**src/rtl/div_pkg.sv**
```systemverilog
// Shared definitions for the sequential divider.
//   state_e  : FSM encoding (IDLE, RUN, DONE)
//   RES_*    : result classification latched on accept, applied in DONE
//   cnt_w()  : step-counter width for a given operand width
package div_pkg;

  typedef enum logic [1:0] {
    IDLE = 2'd0,
    RUN  = 2'd1,
    DONE = 2'd2
  } state_e;

  localparam logic [1:0] RES_OK  = 2'd0;
  localparam logic [1:0] RES_DZ  = 2'd1;
  localparam logic [1:0] RES_OVF = 2'd2;

  // Counter only has to reach W-1; keep at least one bit.
  function automatic int cnt_w(input int w);
    return (w <= 2) ? 1 : $clog2(w);
  endfunction

endpackage

```
**src/rtl/div_step.sv**
```systemverilog
// One restoring-division step (combinational).
//   prem_i : partial remainder, W+1 bits
//   dvs_i  : divisor magnitude, W bits
//   bit_i  : next dividend bit (MSB first)
//   prem_o : updated partial remainder, W+1 bits
//   qbit_o : quotient bit produced by this step
module div_step #(
  parameter int W = 16
) (
  input  logic [W:0]   prem_i,
  input  logic [W-1:0] dvs_i,
  input  logic         bit_i,
  output logic [W:0]   prem_o,
  output logic         qbit_o
);

  logic [W:0] shifted;

  // The shift drops prem_i[W]; if it were set the true shifted value would
  // exceed the divisor anyway, so it forces a subtract. The subtraction
  // modulo 2^(W+1) still yields the exact remainder.
  assign shifted = {prem_i[W-1:0], bit_i};
  assign qbit_o  = prem_i[W] | (shifted >= {1'b0, dvs_i});
  assign prem_o  = qbit_o ? (shifted - {1'b0, dvs_i}) : shifted;

endmodule

```
**src/rtl/seq_divider.sv**
```systemverilog
// Multi-cycle restoring divider with start/busy/valid handshake.
//   clk, rst (sync, active high)
//   start, numerator[W], denominator[W] : request, sampled when busy=0
//   busy        : high in RUN and DONE
//   valid       : one-cycle pulse, results registered out of DONE
//   quotient[OUT_W], remainder[W], error, ovf : held until next update
module seq_divider
  import div_pkg::*;
#(
  parameter int W      = 16,
  parameter int OUT_W  = 32,
  parameter int SIGNED = 0
) (
  input  logic             clk,
  input  logic             rst,
  input  logic             start,
  input  logic [W-1:0]     numerator,
  input  logic [W-1:0]     denominator,
  output logic             busy,
  output logic             valid,
  output logic [OUT_W-1:0] quotient,
  output logic [W-1:0]     remainder,
  output logic             error,
  output logic             ovf
);

  localparam int            CW       = cnt_w(W);
  localparam logic [CW-1:0] CNT_LAST = CW'(W - 1);
  localparam logic [W-1:0]  NUM_MIN  = {1'b1, {(W-1){1'b0}}};

  state_e           state_q, state_d;
  logic [CW-1:0]    cnt_q, cnt_d;
  logic [W:0]       prem_q, prem_d;
  // Dividend shifts out at the MSB while quotient bits shift in at the LSB;
  // after W steps it holds the quotient magnitude.
  logic [W-1:0]     dvd_q, dvd_d;
  logic [W-1:0]     dvs_q, dvs_d;
  logic             num_neg_q, num_neg_d;
  logic             q_neg_q, q_neg_d;
  logic [1:0]       code_q, code_d;
  logic [OUT_W-1:0] quot_q, quot_d;
  logic [W-1:0]     rem_q, rem_d;
  logic             err_q, err_d;
  logic             ovf_q, ovf_d;
  logic             valid_q, valid_d;

  logic [W:0]       step_prem;
  logic             step_qbit;
  logic             num_neg, den_neg;
  logic [W-1:0]     num_mag, den_mag;
  logic [W-1:0]     q_fix, r_fix;
  logic [OUT_W-1:0] q_ext;

  div_step #(.W(W)) u_step (
    .prem_i (prem_q),
    .dvs_i  (dvs_q),
    .bit_i  (dvd_q[W-1]),
    .prem_o (step_prem),
    .qbit_o (step_qbit)
  );

  assign num_neg = (SIGNED != 0) && numerator[W-1];
  assign den_neg = (SIGNED != 0) && denominator[W-1];
  assign num_mag = num_neg ? W'(-numerator)   : numerator;
  assign den_mag = den_neg ? W'(-denominator) : denominator;

  // MIN/-1 needs no special datapath: magnitude 2^(W-1), no negation,
  // reads back as -2^(W-1) after sign extension.
  assign q_fix = q_neg_q   ? W'(-dvd_q)          : dvd_q;
  assign r_fix = num_neg_q ? W'(-prem_q[W-1:0])  : prem_q[W-1:0];

  always_comb begin
    q_ext = '0;
    q_ext[W-1:0] = q_fix;
    for (int i = W; i < OUT_W; i++) q_ext[i] = (SIGNED != 0) ? q_fix[W-1] : 1'b0;
  end

  always_comb begin
    state_d   = state_q;
    cnt_d     = cnt_q;
    prem_d    = prem_q;
    dvd_d     = dvd_q;
    dvs_d     = dvs_q;
    num_neg_d = num_neg_q;
    q_neg_d   = q_neg_q;
    code_d    = code_q;
    quot_d    = quot_q;
    rem_d     = rem_q;
    err_d     = err_q;
    ovf_d     = ovf_q;
    valid_d   = 1'b0;
    case (state_q)
      IDLE: begin
        if (start) begin
          dvs_d     = den_mag;
          prem_d    = '0;
          cnt_d     = '0;
          num_neg_d = num_neg;
          q_neg_d   = num_neg ^ den_neg;
          if (denominator == '0) begin
            // Raw numerator kept so it can be returned as the remainder.
            dvd_d   = numerator;
            code_d  = RES_DZ;
            state_d = DONE;
          end else begin
            dvd_d   = num_mag;
            code_d  = ((SIGNED != 0) && numerator == NUM_MIN && denominator == '1)
                      ? RES_OVF : RES_OK;
            state_d = RUN;
          end
        end
      end
      RUN: begin
        prem_d = step_prem;
        dvd_d  = {dvd_q[W-2:0], step_qbit};
        if (cnt_q == CNT_LAST) state_d = DONE;
        else                   cnt_d   = cnt_q + CW'(1);
      end
      DONE: begin
        state_d = IDLE;
        valid_d = 1'b1;
        if (code_q == RES_DZ) begin
          quot_d = '1;
          rem_d  = dvd_q;
          err_d  = 1'b1;
          ovf_d  = 1'b0;
        end else begin
          quot_d = q_ext;
          rem_d  = r_fix;
          err_d  = 1'b0;
          ovf_d  = (code_q == RES_OVF);
        end
      end
      default: state_d = IDLE;
    endcase
  end

  always_ff @(posedge clk) begin
    if (rst) begin
      state_q   <= IDLE;
      cnt_q     <= '0;
      prem_q    <= '0;
      dvd_q     <= '0;
      dvs_q     <= '0;
      num_neg_q <= 1'b0;
      q_neg_q   <= 1'b0;
      code_q    <= RES_OK;
      quot_q    <= '0;
      rem_q     <= '0;
      err_q     <= 1'b0;
      ovf_q     <= 1'b0;
      valid_q   <= 1'b0;
    end else begin
      state_q   <= state_d;
      cnt_q     <= cnt_d;
      prem_q    <= prem_d;
      dvd_q     <= dvd_d;
      dvs_q     <= dvs_d;
      num_neg_q <= num_neg_d;
      q_neg_q   <= q_neg_d;
      code_q    <= code_d;
      quot_q    <= quot_d;
      rem_q     <= rem_d;
      err_q     <= err_d;
      ovf_q     <= ovf_d;
      valid_q   <= valid_d;
    end
  end

  // valid is the registered result strobe of DONE, so it lands in the cycle
  // after DONE; that cycle is already IDLE and may accept the next start.
  assign busy      = (state_q != IDLE);
  assign valid     = valid_q;
  assign quotient  = quot_q;
  assign remainder = rem_q;
  assign error     = err_q;
  assign ovf       = ovf_q;

endmodule

```
**config.mk**
```make
export PLATFORM = ihp-sg13g2
export DESIGN_NAME = seq_divider
export DESIGN_NICKNAME = d
export VERILOG_FILES = /design/src/rtl/div_pkg.sv /design/src/rtl/div_step.sv /design/src/rtl/seq_divider.sv
export SDC_FILE = /design/constraint.sdc
export NUM_CORES = 1
export LEC_CHECK = 0
export BUFFER_PORTS_ARGS = -buffer_cell sg13g2_buf_2
export CAP_MARGIN = 20
export CELL_PAD_IN_SITES_DETAIL_PLACEMENT = 0
export CELL_PAD_IN_SITES_GLOBAL_PLACEMENT = 1
export CORE_MARGIN = 20
export CORE_UTILIZATION = 30
export CTS_BUF_LIST = sg13g2_buf_8
export DETAILED_ROUTE_END_ITERATION = 8
export PLACE_DENSITY = 0.57
export SLEW_MARGIN = 20
export SYNTH_ARGS = -nofsm -noshare
export SYNTH_HDL_FRONTEND = slang
export SYNTH_SLANG_ARGS = --single-unit
```
**constraint.sdc**
```tcl
create_clock -name clk -period 1.9 [get_ports clk]
set_input_delay 0.38 -clock clk [delete_from_list [all_inputs] [get_ports clk]]
set_output_delay 0.38 -clock clk [all_outputs]
set_load 0.01 [all_outputs]
```
**ihp-sg13g2_excerpts/config.mk**
```make
# From ihp-sg13g2/config.mk (excerpt)
# The design's config.mk overrides what is set with ?=.
export DONT_USE_CELLS += \
sg13g2_lgcp_1 \
sg13g2_sighold \
sg13g2_slgcp_1 \
sg13g2_dfrbp_2
export MIN_ROUTING_LAYER    ?= Metal2
export MAX_ROUTING_LAYER    ?= Metal5
```
**ihp-sg13g2_excerpts/tech.lef**
```lef
# From ihp-sg13g2/lef/sg13g2_tech.lef (excerpt)
LAYER Metal2
  TYPE ROUTING ;
  DIRECTION VERTICAL ;
  PITCH 0.48 ;
  WIDTH 0.20 ;
END Metal2
LAYER Metal3
  TYPE ROUTING ;
  DIRECTION HORIZONTAL ;
  PITCH 0.42 ;
  WIDTH 0.20 ;
END Metal3
LAYER Metal4
  TYPE ROUTING ;
  DIRECTION VERTICAL ;
  PITCH 0.48 ;
  WIDTH 0.20 ;
END Metal4
LAYER Metal5
  TYPE ROUTING ;
  DIRECTION HORIZONTAL ;
  PITCH 0.42 ;
  WIDTH 0.20 ;
END Metal5
# From ihp-sg13g2/lef/sg13g2_stdcell.lef (excerpt)
SITE CoreSite
  CLASS CORE ;
  SIZE 0.48 BY 3.78 ;
END CoreSite
```
**ihp-sg13g2_excerpts/setRC.tcl**
```tcl
# From ihp-sg13g2/setRC.tcl (excerpt)
# Resistance in kohm and capacitance in pF, per um of wire. Final timing uses extracted values instead.
set_layer_rc -layer Metal2 -resistance 2.53519E-03 -capacitance 1.69121E-04
set_layer_rc -layer Metal3 -resistance 1.54329E-03 -capacitance 1.82832E-04
set_layer_rc -layer Metal4 -resistance 6.31424E-04 -capacitance 1.66454E-04
set_layer_rc -layer Metal5 -resistance 6.84051E-04 -capacitance 8.57431E-05
set_wire_rc -signal -resistance 2.07259E-03 -capacitance 1.73072E-04
set_wire_rc -clock -resistance 2.48603E-03 -capacitance 1.44812E-04
```
**ihp-sg13g2_excerpts/cells.lib**
```liberty
/* Excerpt of the cell library that the flow read, with its values unchanged. It holds, for a
   selection of cell families, the type with the most total area after synthesis (run 1). Some cells
   of the worst setup path after layout (run 1) are included. Some of that path's arcs have their
   delay table, in full. Of an arc's conditions, only those that set its delay on the path are kept.
   Further tables are examples, with their first few index points only. Everything else is left out.
   */
/* ihp-sg13g2/lib/sg13g2_stdcell_typ_1p20V_25C.lib */
library (sg13g2_stdcell_typ_1p20V_25C) {
  delay_model : table_lookup;
  capacitive_load_unit (1,pf);
  leakage_power_unit : "1pW";
  time_unit : "1ns";
  voltage_unit : "1V";
  nom_temperature : 25;
  nom_voltage : 1.2;
  operating_conditions (sg13g2_stdcell_typ_1p20V_25C) {
    process : 1;
    temperature : 25;
    voltage : 1.2;
  }
  power_lut_template (POWER_7x7ds1) {
    variable_1 : input_transition_time;
    variable_2 : total_output_net_capacitance;
  }
  lu_table_template (TIMING_DELAY_7x7ds1) {
    variable_1 : input_net_transition;
    variable_2 : total_output_net_capacitance;
  }
  power_lut_template (passive_POWER_7x1ds1) {
    variable_1 : input_transition_time;
  }
  cell (sg13g2_a221oi_1) {
    area : 14.5152;
    pin (Y) {
      direction : "output";
      function : "!((A1*A2)+(B1*B2)+C1)";
      timing () {
        related_pin : "B2";
        timing_sense : negative_unate;
        timing_type : combinational;
        when : "(A1 * !A2 * B1 * !C1)";
        cell_fall (TIMING_DELAY_7x7ds1) {
          index_1 ("0.0186, 0.0966, 0.174, 0.3294, 0.6408, 1.263, 2.5074");
          index_2 ("0.001, 0.0234, 0.039, 0.0648, 0.108, 0.18, 0.3");
          values ( \
            "0.0498867, 0.144557, 0.208951, 0.315094, 0.492748, 0.787983, 1.27972", \
            "0.0800068, 0.18212, 0.247017, 0.353326, 0.530963, 0.826473, 1.31815", \
            "0.100425, 0.214726, 0.282057, 0.389489, 0.567224, 0.862767, 1.35506", \
            "0.129374, 0.268733, 0.343758, 0.457696, 0.638548, 0.934714, 1.42675", \
            "0.1694, 0.353987, 0.444873, 0.575019, 0.771857, 1.07811, 1.5724", \
            "0.220905, 0.479876, 0.597688, 0.762222, 0.994104, 1.3355, 1.85523", \
            "0.286116, 0.650508, 0.818112, 1.03769, 1.33628, 1.75066, 2.34459" \
          );
        }
      }
    }
    pin (A1) {
      direction : "input";
      capacitance : 0.00296655;
    }
    pin (A2) {
      direction : "input";
      capacitance : 0.00300247;
    }
    pin (B1) {
      direction : "input";
      capacitance : 0.00292453;
    }
    pin (B2) {
      direction : "input";
      capacitance : 0.00302059;
    }
    pin (C1) {
      direction : "input";
      capacitance : 0.0028559;
    }
  }
  cell (sg13g2_dfrbpq_1) {
    area : 48.9888;
    cell_leakage_power : 510.516;
    pin (Q) {
      direction : "output";
      function : "IQ";
    }
    pin (CLK) {
      direction : "input";
      capacitance : 0.00276968;
      internal_power () {
        rise_power (passive_POWER_7x1ds1) {
          index_1 ("0.0186, 0.0966, 0.174");
          values ( \
            "0.0110468, 0.0106605, 0.0106869" \
          );
        }
      }
    }
    pin (D) {
      direction : "input";
      capacitance : 0.00141962;
    }
    pin (RESET_B) {
      direction : "input";
      capacitance : 0.00508666;
    }
    ff (IQ,IQN) {
      clear : "RESET_B'";
      clocked_on : "CLK";
      next_state : "D";
    }
  }
  cell (sg13g2_mux2_1) {
    area : 18.144;
    cell_leakage_power : 246.339;
    pin (X) {
      direction : "output";
      function : "(!S*A0)+(S*A1)";
    }
    pin (A0) {
      direction : "input";
      capacitance : 0.00278055;
    }
    pin (A1) {
      direction : "input";
      capacitance : 0.00288461;
    }
    pin (S) {
      direction : "input";
      capacitance : 0.00505031;
    }
  }
  cell (sg13g2_nand3b_1) {
    area : 12.7008;
    pin (Y) {
      direction : "output";
      function : "!(!A_N*B*C)";
      timing () {
        related_pin : "A_N";
        timing_sense : positive_unate;
        timing_type : combinational;
        cell_rise (TIMING_DELAY_7x7ds1) {
          index_1 ("0.0186, 0.0966, 0.174, 0.3294, 0.6408, 1.263, 2.5074");
          index_2 ("0.001, 0.0234, 0.039, 0.0648, 0.108, 0.18, 0.3");
          values ( \
            "0.0549079, 0.1195, 0.162832, 0.234508, 0.354152, 0.553448, 0.885461", \
            "0.088347, 0.153572, 0.19705, 0.268636, 0.388261, 0.587871, 0.919588", \
            "0.109583, 0.17525, 0.218786, 0.290191, 0.409819, 0.609231, 0.94149", \
            "0.139806, 0.207043, 0.25019, 0.321721, 0.441278, 0.640783, 0.972894", \
            "0.180736, 0.252942, 0.295869, 0.367354, 0.48638, 0.685741, 1.01781", \
            "0.236668, 0.320865, 0.363197, 0.434253, 0.55363, 0.751948, 1.08296", \
            "0.308638, 0.411987, 0.459141, 0.530151, 0.649159, 0.848522, 1.18019" \
          );
        }
      }
    }
    pin (A_N) {
      direction : "input";
      capacitance : 0.00222256;
    }
    pin (B) {
      direction : "input";
      capacitance : 0.00297309;
    }
    pin (C) {
      direction : "input";
      capacitance : 0.00298984;
    }
  }
  cell (sg13g2_nor2_1) {
    area : 7.2576;
    cell_leakage_power : 82.9235;
    pin (Y) {
      direction : "output";
      function : "!(A+B)";
      internal_power () {
        related_pin : "B";
        rise_power (POWER_7x7ds1) {
          index_1 ("0.0186, 0.0966, 0.174");
          index_2 ("0.001, 0.0234, 0.039");
          values ( \
            "0.00214703, 0.00254861, 0.00255102", \
            "0.00206685, 0.00230515, 0.00233929", \
            "0.00221496, 0.00228389, 0.00230219" \
          );
        }
      }
    }
    pin (A) {
      direction : "input";
      capacitance : 0.00304068;
    }
    pin (B) {
      direction : "input";
      capacitance : 0.00291906;
    }
  }
}
```
; ---- Cells and area after synthesis (run 1), for the excerpt's cell types
[synth_cells_by_type]
columns = lib_cell, n, area_um2
row1 = dfrbpq_1, 90, 4409.0
row2 = nor2_1, 93, 675.0
row3 = mux2_1, 27, 489.9
row4 = a221oi_1, 7, 101.6
row5 = nand3b_1, 2, 25.4
row6 = other types (32), 399, 3728.3
row7 = total, 618, 9429.2

; ---- Worst setup path after layout (run 1), arc by arc
; Extracted parasitics: loads include the wires, and delays are computed at the effective capacitance, not at the whole load.
[layout_path_start]
kind = register to register
launch_clock_arrival_ns = 0.2380
[layout_path_arcs]
columns = lib_cell, arc, edge_in_out, input_wire_delay_ns, in_slew_ns, fanout, output_load_pF, arc_delay_ns
row1 = dfrbpq_1, CLK -> Q, rise -> rise, 0.0000, 0.0326, 3, 0.0132, 0.1988
row2 = nor2b_2, B_N -> Y, rise -> rise, 0.0000, 0.0624, 3, 0.0141, 0.1387
row3 = a221oi_1, B2 -> Y, rise -> fall, 0.0001, 0.0766, 3, 0.0148, 0.1340
row4 = o21ai_1, A2 -> Y, fall -> rise, 0.0003, 0.1304, 2, 0.0072, 0.1437
row5 = nand4_1, C -> Y, rise -> fall, 0.0000, 0.1204, 1, 0.0046, 0.1399
row6 = buf_4, A -> X, fall -> fall, 0.0000, 0.0988, 4, 0.0192, 0.1132
row7 = a221oi_1, A1 -> Y, fall -> rise, 0.0005, 0.0312, 3, 0.0203, 0.2841
row8 = a21oi_2, A2 -> Y, rise -> fall, 0.0003, 0.3087, 2, 0.0076, 0.1291
row9 = or3_2, C -> X, fall -> fall, 0.0001, 0.0752, 2, 0.0087, 0.1840
row10 = a21oi_1, A2 -> Y, fall -> rise, 0.0001, 0.0490, 1, 0.0031, 0.0785
row11 = nand3b_1, A_N -> Y, rise -> rise, 0.0000, 0.0546, 1, 0.0033, 0.0769
[layout_capture]
arrival_ns = 1.8605
required_time_ns = 2.0139
setup_slack_ns = 0.1534

==> qor.csv, run 1 <==
stage,metric,value,unit
outcome,outcome,finished with violations,
outcome,violations,max-fanout violations,
finish,drive_gt1_share,14.20,%
synth,synth_top_cell_area_share,46.76,%
power,p_total,4.748,mW
die,die_w,217.3,µm
synth,yosysSeqAreaShare,46.76,%
worst_setup_path,arrival,1860,ps
synth,yosysWarnings,1,
power,p_int,3.725,mW
clock_tree,clk_pin_slew,30,ps
timing,setup_tns,0,ps
min_path,hold_path_class,reg -> reg,
timing,timing.final.ws_setup,153.4,ps
finish,fillers,2087,
die,die-area,0.04721,mm²
clock_tree,clock-sinks,90,
timing,finClkSkew,10.98,ps
finish,regArea,0.004409,mm²
finish,multi_input_area,0.004320,mm²
global_routing,grt_max_degree,17,
min_path,min_from,cnt_q[2],
die,nWellTaps,0,
worst_setup_path,endpoint_kind,register,
detailed_routing,post_drt_via_cell_ratio,5.405,
worst_setup_path,r2r_end,prem_q[15],
synth,syn_inst,618,
power,switching_power,1.022,mW
finish,utilization,36.27,%
timing,grt_setup_unrepaired,false,
worst_setup_path,required,2010,ps
power,combPwrFrac,16.4,%
worst_setup_path,ff2ff_setup_slack,150,ps
global_routing,grt_pass1_vias,4689,
placement,dp_hpwl,16780,µm
global_routing,grt_pass1_wl,31580,µm
power,pwr-share-clk,24.8,%
global_routing,grt_usage,5.883,%
clock_tree,ctsRootBufferMaster,buf_8,
flow_run,drv_cap,0,
power,power.leakage,1253,nW
timing,min_period,1747,ps
synth,syn_area,0.009429,mm²
detailed_routing,wl_metal3,9774,µm
clock_tree,htreeDepth,4,
power,worst_ir_drop_vdd,9444,µV
placement,place_ws,15.98,ps
timing,drv_fanout,1,
detailed_routing,drtPass1Iterations,4,
timing,finalSetupViolCount,0,
detailed_routing,drt_wl_total,20490,µm
finish,diodes,0,
global_routing,antenna_found_initial,0,
timing,max_freq,572.6,MHz
clock_tree,cts.path.max_buffers,2,
power,p_seq_share,58.8,%
power,power.density,425.0,mW/mm²
power,swShare,21.53,%
detailed_routing,drc,0,
die,num_io_pins,87,
synth,syn-mean-instance-area,15.26,µm²
finish,area_growth,18.47,%
synth,ys_ff_latch,90,
worst_setup_path,start_kind,register,
finish,finalNonFillerCells,817,
detailed_routing,metal2_length,10630,µm
clock_tree,cts_made_buffers,17,
worst_setup_path,reg2reg_from,dvs_q[0],
clock_tree,clock_latency,240,ps
synth,yosysUniqueCellTypes,37,
timing,hold_ws,295.9,ps
placement,place_area,0.01071,mm²
detailed_routing,drt_iter0_markers,133,
synth,synth_area_leader_cell,dfrbpq_1,
detailed_routing,final_antenna_net_count,0,
worst_setup_path,critical_path.max_fanout,4,
finish,fin_nets,848,
timing,worstMarginPinSlew,308.7,ps
worst_setup_path,r2r_cells,10,
die,core_region_area,0.03080,mm²
detailed_routing,wl_metal4,87,µm
global_routing,grt_overflow,0,
timing,period_share,91.92,%
finish,fin_area,0.01117,mm²
timing,slew_headroom,87.69,%
min_path,holdPathEnd,cnt_q[2],
placement,gp_congestion,0.5135,
detailed_routing,vias,4416,
die,rows,46,
placement,dpl.cell_count,792,
placement,io_buffers,85,
worst_setup_path,criticalPathCategory,reg -> reg,
die,die_h,217.3,µm
timing,slew_viol_final,0,
min_path,min_delay_path_depth,2,
detailed_routing,wl_per_cell,25.08,µm
die,initial_core_util,30.62,%
timing,hold_viol,0,
synth,synth.area.top_cells,"dfrbpq_1, nor2_1, nor3_1",
clock_tree,cts_tree,done,
## logic make-up (layout without fill, tap and decap cells)
| kind of cell | after synthesis | in the layout | synth area share [%] |
|---|---|---|---|
| multiplexers | 27 | 27 | 5.195 |
| flip-flops | 90 | 90 | 46.76 |
| buffers and inverters | 80 | 190 | 7.293 |
| AO/OA/AOI/OAI | 91 | 91 | 9.580 |
| other | 2 | 91 | 0.1539 |
| XOR/XNOR | 24 | 24 | 3.695 |
| AND/OR/NAND/NOR | 304 | 304 | 27.32 |
## cell usage after synthesis
library cell,number
a22oi_1,7
tielo,1
mux2_1,27
nor2_2,4
nor2_1,93
or4_1,1
tiehi,1
or3_1,4
buf_1,53
nand4_1,9
and3_1,2
and4_2,1
nand3_1,7
nand2b_1,14
buf_2,3
nor4_1,5
o21ai_1,32
a21oi_1,38
buf_4,2
nand3b_1,2
a21oi_2,1
xnor2_1,21
or2_2,1
or2_1,5
a21o_1,6
nor3_1,68
dfrbpq_1,90
inv_1,15
nor2b_2,2
a221oi_1,7
and2_1,2
or3_2,1
nor2b_1,19
nand2_1,63
buf_8,7
xor2_1,3
nor4_2,1
## layer usage
metal   share of wire, %  track usage [%]  vias up
Metal4              0.42                0        0
Metal5                 0                0        -
Metal1                 -                -     2444
Metal2                52            13.45     1954
Metal3                48            10.38       18
## power groups by stage
stage	clock, mW	sequential (mW)	combinational (mW)
final	1.18	2.79	0.778
after global routing	1.29	2.80	0.872
after detailed placement	0	2.82	0.766
after CTS	1.21	2.79	0.768
after floorplan	0	2.79	0.640
after global placement	0	2.82	0.758
## layout make-up
class	instances	area share, %
Sequential cell	90	39.47
Multi-Input combinational cell	446	38.67
Timing Repair Buffer	152	11.34
Tie cell	91	5.912
Clock buffer	17	3.589
Inverter	15	0.7309
Clock inverter	6	0.2923
## worst max path at each step
stage / from / to / slack [ps] / cells after the start
after global routing: dvs_q[0] / prem_q[5] / 2 / 11
after global placement: dvs_q[0] / prem_q[0] / 110 / 10
after CTS: dvs_q[0] / prem_q[0] / 2 / 10
final: dvs_q[0] / prem_q[15] / 150 / 10
after detailed placement: dvs_q[0] / prem_q[0] / 20 / 10
after floorplan: dvs_q[0] / prem_q[10] / 280 / 13
## flip-flops by register name, indices dropped and copies added (netlist names)
register,flops
prem_q,17
dvd_q,16
dvs_q,16
code_q,1
remainder,16
state_q,2
cnt_q,4
quotient,17
valid,1
## worst max-delay path, stage by stage (launching register included)
cell and delay (ps):
dfrbpq_1 200, nor2b_2 140, a221oi_1 130, o21ai_1 140
nand4_1 140, buf_4 110, a221oi_1 280, a21oi_2 130
or3_2 180, a21oi_1 80, nand3b_1 80
## cell usage in the layout (no fill, tap or decap), types with 4 or more instances in the layout
cell type and n:
nand4_1 9, mux2_1 27, or2_1 5, a221oi_1 7, nor4_1 5, a21o_1 6
a21oi_1 38, inv_1 21, nor3_1 68, nand3_1 7, a22oi_1 7, tiehi 90
buf_1 65, xnor2_1 21, nand2b_1 14, nor2_1 93, o21ai_1 32, nor2_2 4
buf_8 17, dfrbpq_1 90, nor2b_1 19, buf_2 86, nand2_1 63
## repair_timing
| item | in CTS | in global routing |
|---|---|---|
| endpoints found under the setup margin | 0 | 17 |
| hold buffers | 0 | 0 |
| setup buffers | 0 | 2 |
| gates resized for setup | 0 | 1 |
Power figures use the tool's default switching activity.
==> run 2: changes to the inputs <==
- RECOVER_POWER: default -> 50
- clock period: 1.9 -> 2.1 ns (I/O delays scaled with it)
==> qor.csv, run 2 (same netlist as run 1, synthesis figures left out) <==
stage,metric,value,unit
finish,finalNonFillerCells,806,
worst_setup_path,endpoint_kind,register,
worst_setup_path,arrival,1990,ps
die,die_h,217.3,µm
die,core_region_area,0.03080,mm²
timing,slew_viol_final,0,
clock_tree,clock-sinks,90,
timing,finClkSkew,4.003,ps
die,die-area,0.04721,mm²
power,power.leakage,1266,nW
finish,fin_area,0.01100,mm²
finish,diodes,0,
outcome,outcome,finished with violations,
finish,layout_commonest_cell,buf_1,
detailed_routing,final_antenna_net_count,0,
timing,slew_headroom,86.07,%
detailed_routing,vias,4458,
outcome,violations,max-fanout violations,
die,rows,46,
detailed_routing,drtPass1Iterations,6,
timing,setup_tns,0,ps
placement,dpl.cell_count,782,
timing,max_freq,534.1,MHz
global_routing,grt_max_degree,17,
die,initial_core_util,30.62,%
placement,place_area,0.01064,mm²
timing,period_share,89.16,%
finish,utilization,35.71,%
clock_tree,clock_latency,230,ps
power,worst_ir_drop_vdd,6835,µV
worst_setup_path,r2r_cells,11,
worst_setup_path,required,2210,ps
power,power.density,387.6,mW/mm²
global_routing,antenna_found_initial,0,
detailed_routing,post_drt_via_cell_ratio,5.531,
placement,io_buffers,85,
clock_tree,cts_made_buffers,17,
timing,hold_ws,293.0,ps
min_path,min_delay_path_depth,2,
timing,hold_viol,0,
placement,gp_congestion,0.5120,
clock_tree,cts.path.max_buffers,2,
worst_setup_path,criticalPathCategory,reg -> reg,
power,p_total,4.262,mW
timing,min_period,1872,ps
worst_setup_path,start_kind,register,
worst_setup_path,critical_path.max_fanout,5,
placement,place_ws,210.7,ps
detailed_routing,wl_per_cell,24.71,µm
global_routing,grt_overflow,0,
detailed_routing,drt_iter0_markers,147,
global_routing,grt_pass1_vias,4807,
clock_tree,htreeDepth,4,
die,die_w,217.3,µm
timing,worstMarginPinSlew,349.3,ps
finish,fillers,2065,
finish,drive_gt1_share,8.313,%
timing,timing.final.ws_setup,227.7,ps
flow_run,drv_cap,0,
detailed_routing,drt_wl_total,19910,µm
timing,drv_fanout,1,
clock_tree,ctsRootBufferMaster,buf_8,
clock_tree,clk_pin_slew,30,ps
placement,dp_hpwl,16320,µm
finish,area_growth,16.63,%
finish,fin_nets,837,
finish,multi_input_area,0.004320,mm²
min_path,hold_path_class,reg -> reg,
detailed_routing,drc,0,
clock_tree,cts_tree,done,
timing,finalSetupViolCount,0,
global_routing,grt_pass1_wl,31330,µm
finish,regArea,0.004409,mm²
global_routing,grt_usage,5.769,%
die,num_io_pins,87,
timing,grt_setup_unrepaired,false,
finish,final_cell_mix,"buf_1, nor2_1, dfrbpq_1, tiehi, nor3_1",
die,nWellTaps,0,
-- run 2: cell count changes in the layout (fill, tap and decap cells not counted) --
cell and delta:
buf_1 +38, buf_4 -1, buf_2 -48
-- run 2: critical path, cell delays in order, from the launching register on --
cell and delay (ps):
dfrbpq_1 200, nor2b_2 140, a221oi_1 170, o21ai_1 170
nand4_1 240, buf_1 160, a221oi_1 160, buf_2 120
a21oi_2 60, or3_2 180, a21oi_1 80, nand3b_1 70
-- run 2: final cells by class --
| type | count | area share, % |
|---|---|---|
| Clock buffer | 17 | 3.646 |
| Clock inverter | 6 | 0.2970 |
| Inverter | 15 | 0.7425 |
| Multi-Input combinational cell | 446 | 39.28 |
| Sequential cell | 90 | 40.09 |
| Tie cell | 91 | 6.006 |
| Timing Repair Buffer | 141 | 9.932 |
-- run 2: path summary, 6_finish.rpt --
| check | slack (ps) | startpoint | to |
|---|---|---|---|
| worst max-delay path | 230 | dvs_q[0] | prem_q[15] |
| worst max register to register | 230 | dvs_q[0] | prem_q[15] |
| worst min-delay path | 290 | cnt_q[2] | cnt_q[2] |
| worst min register to register | 290 | cnt_q[2] | cnt_q[2] |
-- run 2: repair_timing --
item	4_1_cts	5_1_grt
resized for setup	0	1
hold buffers	0	0
setup endpoints to repair	0	3
setup buffers	0	1
-- run 2: where the power goes --
| part | internal [mW] | switching [mW] |
|---|---|---|
| logic | 0.300 | 0.378 |
| registers | 2.46 | 0.0724 |
| clock network | 0.598 | 0.452 |
| total | 3.36 | 0.903 |
-- run 2: layer usage --
| metal | wire length (µm) | vias to the layer above | global-route usage [%] |
|---|---|---|---|
| Metal1 | - | 2414 | - |
| Metal2 | 10230 | 1997 | 13.29 |
| Metal3 | 9541 | 45 | 10.10 |
| Metal4 | 142 | 2 | 0 |
| Metal5 | 2 | - | 0 |
==> run 3: changes to the inputs <==
- RECOVER_POWER: 50 -> default
==> qor.csv, run 3 (same netlist as run 1, synthesis figures left out) <==
stage,metric,value,unit
clock_tree,clk_pin_slew,30,ps
worst_setup_path,crit_start,dvs_q[0],
placement,dpl.cell_count,782,
timing,period_share,89.16,%
finish,fillers,2044,
global_routing,grt_pass1_vias,4807,
timing,slew_viol_final,0,
die,die_h,217.3,µm
worst_setup_path,critPathMostFrequentCell,a221oi_1,
die,die-area,0.04721,mm²
power,switching_power,0.9033,mW
flow_run,drv_cap,0,
timing,slew_headroom,86.07,%
global_routing,grt_pass1_wl,31330,µm
worst_setup_path,required,2210,ps
placement,io_buffers,85,
worst_setup_path,critPathSlowestCell,nand4_1,
worst_setup_path,worstPathCellList,nor2b_2 > a221oi_1 > o21ai_1 > nand4_1 > buf_1 > a221oi_1 > buf_2 > a21oi_2 > or3_2 > a21oi_1 > nand3b_1,
worst_setup_path,start_kind,register,
worst_setup_path,reg2reg_from,dvs_q[0],
worst_setup_path,criticalPathCategory,reg -> reg,
clock_tree,htreeDepth,4,
power,power.leakage,1266,nW
finish,layout_commonest_cell,nor2_1,
timing,grt_setup_unrepaired,false,
die,core_region_area,0.03080,mm²
worst_setup_path,cpPeakStageDelay,240,ps
min_path,min_from,cnt_q[2],
finish,area_growth,17.59,%
finish,final_cell_mix,"nor2_1, dfrbpq_1, tiehi",
die,nWellTaps,0,
detailed_routing,vias,4428,
global_routing,grt_max_degree,17,
finish,fin_nets,837,
power,pwr-share-clk,24.6,%
finish,finalNonFillerCells,806,
power,swShare,21.16,%
detailed_routing,drtPass1Iterations,6,
min_path,hold_path_class,reg -> reg,
worst_setup_path,critical_path_buf_inv_count,2,
clock_tree,clock-sinks,90,
clock_tree,cts_made_buffers,17,
timing,min_period,1872,ps
timing,drv_fanout,1,
power,p_seq_share,59.3,%
timing,worstMarginPinSlew,349.3,ps
outcome,outcome,finished with violations,
clock_tree,cts.path.max_buffers,2,
timing,hold_viol,0,
placement,dp_hpwl,16320,µm
global_routing,grt_usage,5.769,%
finish,diodes,0,
timing,finalSetupViolCount,0,
detailed_routing,post_drt_via_cell_ratio,5.494,
die,die_w,217.3,µm
worst_setup_path,endpoint_kind,register,
global_routing,antenna_found_initial,0,
power,worst_ir_drop_vdd,6834,µV
worst_setup_path,critical_path.max_fanout,5,
timing,finClkSkew,2.838,ps
die,rows,46,
die,initial_core_util,30.62,%
detailed_routing,drc,0,
clock_tree,clock_latency,230,ps
placement,gp_congestion,0.5120,
detailed_routing,drt_wl_total,19970,µm
clock_tree,cts_tree,done,
clock_tree,ctsRootBufferMaster,buf_8,
outcome,violations,max-fanout violations,
detailed_routing,wl_per_cell,24.78,µm
timing,max_freq,534.1,MHz
finish,drive_gt1_share,14.52,%
worst_setup_path,critPathTopFamily,compound AO/OA/AOI/OAI gates,
power,p_int,3.365,mW
global_routing,grt_overflow,0,
power,combPwrFrac,16.0,%
timing,setup_tns,0,ps
detailed_routing,final_antenna_net_count,0,
detailed_routing,drt_iter0_markers,159,
power,power.density,385.0,mW/mm²
die,num_io_pins,87,
worst_setup_path,arrival,1990,ps
[run 3: cell types whose count changed in the layout (fill, tap and decap cells not counted)]
| cell | previous run | this run |
|---|---|---|
| buf_2 | 38 | 88 |
| buf_1 | 103 | 53 |
[run 3: routing by layer]
metal,track usage [%],wire [µm],vias up
Metal1,-,-,2412
Metal2,13.29,10240,1974
Metal3,10.10,9565,42
Metal4,0,161,0
Metal5,0,0,-
[run 3: cell type report]
class	count	area, µm²	area share, %
Inverter	15	81.65	0.7364
Clock buffer	17	401.0	3.616
Tie cell	91	660.4	5.956
Sequential cell	90	4409	39.76
Clock inverter	6	32.66	0.2946
Timing Repair Buffer	141	1183	10.67
Multi-Input combinational cell	446	4320	38.96
[run 3: worst paths after layout]
| path | to | slack, ps | cells past startpoint |
|---|---|---|---|
| min reg2reg | cnt_q[2] | 290 | 2 |
| min | cnt_q[2] | 290 | 2 |
| max reg2reg | prem_q[15] | 230 | 11 |
| max | prem_q[15] | 230 | 11 |
[run 3: repair_timing]
action                     4_1_cts  5_1_grt
hold buffers                     0        0
resized for setup                0        1
setup buffers                    0        1
setup endpoints to repair        0        3
[run 3: power by group through the flow]
stage               Sequential (mW)  Combinational (mW)  Clock [mW]
floorplan                      2.53               0.579           0
global placement               2.56               0.676           0
detailed placement             2.56               0.678           0
CTS                            2.54               0.680        1.09
global route                   2.55               0.768        1.15
finish                         2.53               0.685        1.05
[run 3: per-stage QoR]
| stage | setup slack [ps] | hold slack, ps | cell area, µm² | utilization, % | total power, mW |
|---|---|---|---|---|---|
| finish | 227.6 | 293.1 | 11090 | 36.00 | 4.269 |
| global route | 73.68 | 309.3 | 11090 | 36.00 | 4.468 |
| CTS | 195.6 | 297.5 | 11080 | 35.97 | 4.303 |
| detailed placement | 210.7 | 288.0 | 10640 | 34.56 | 3.237 |
| global placement | 249.6 | 274.8 | 10640 | 34.56 | 3.232 |
| floorplan | 475.6 | 263.2 | 10080 | - | 3.107 |
[run 3: worst register-to-register path, stage by stage, from the launching register on]
cell and delay [ps]:
dfrbpq_1 200, nor2b_2 140, a221oi_1 170, o21ai_1 170, nand4_1 240, buf_1 160, a221oi_1 160, buf_2 120
a21oi_2 60, or3_2 180, a21oi_1 80, nand3b_1 70
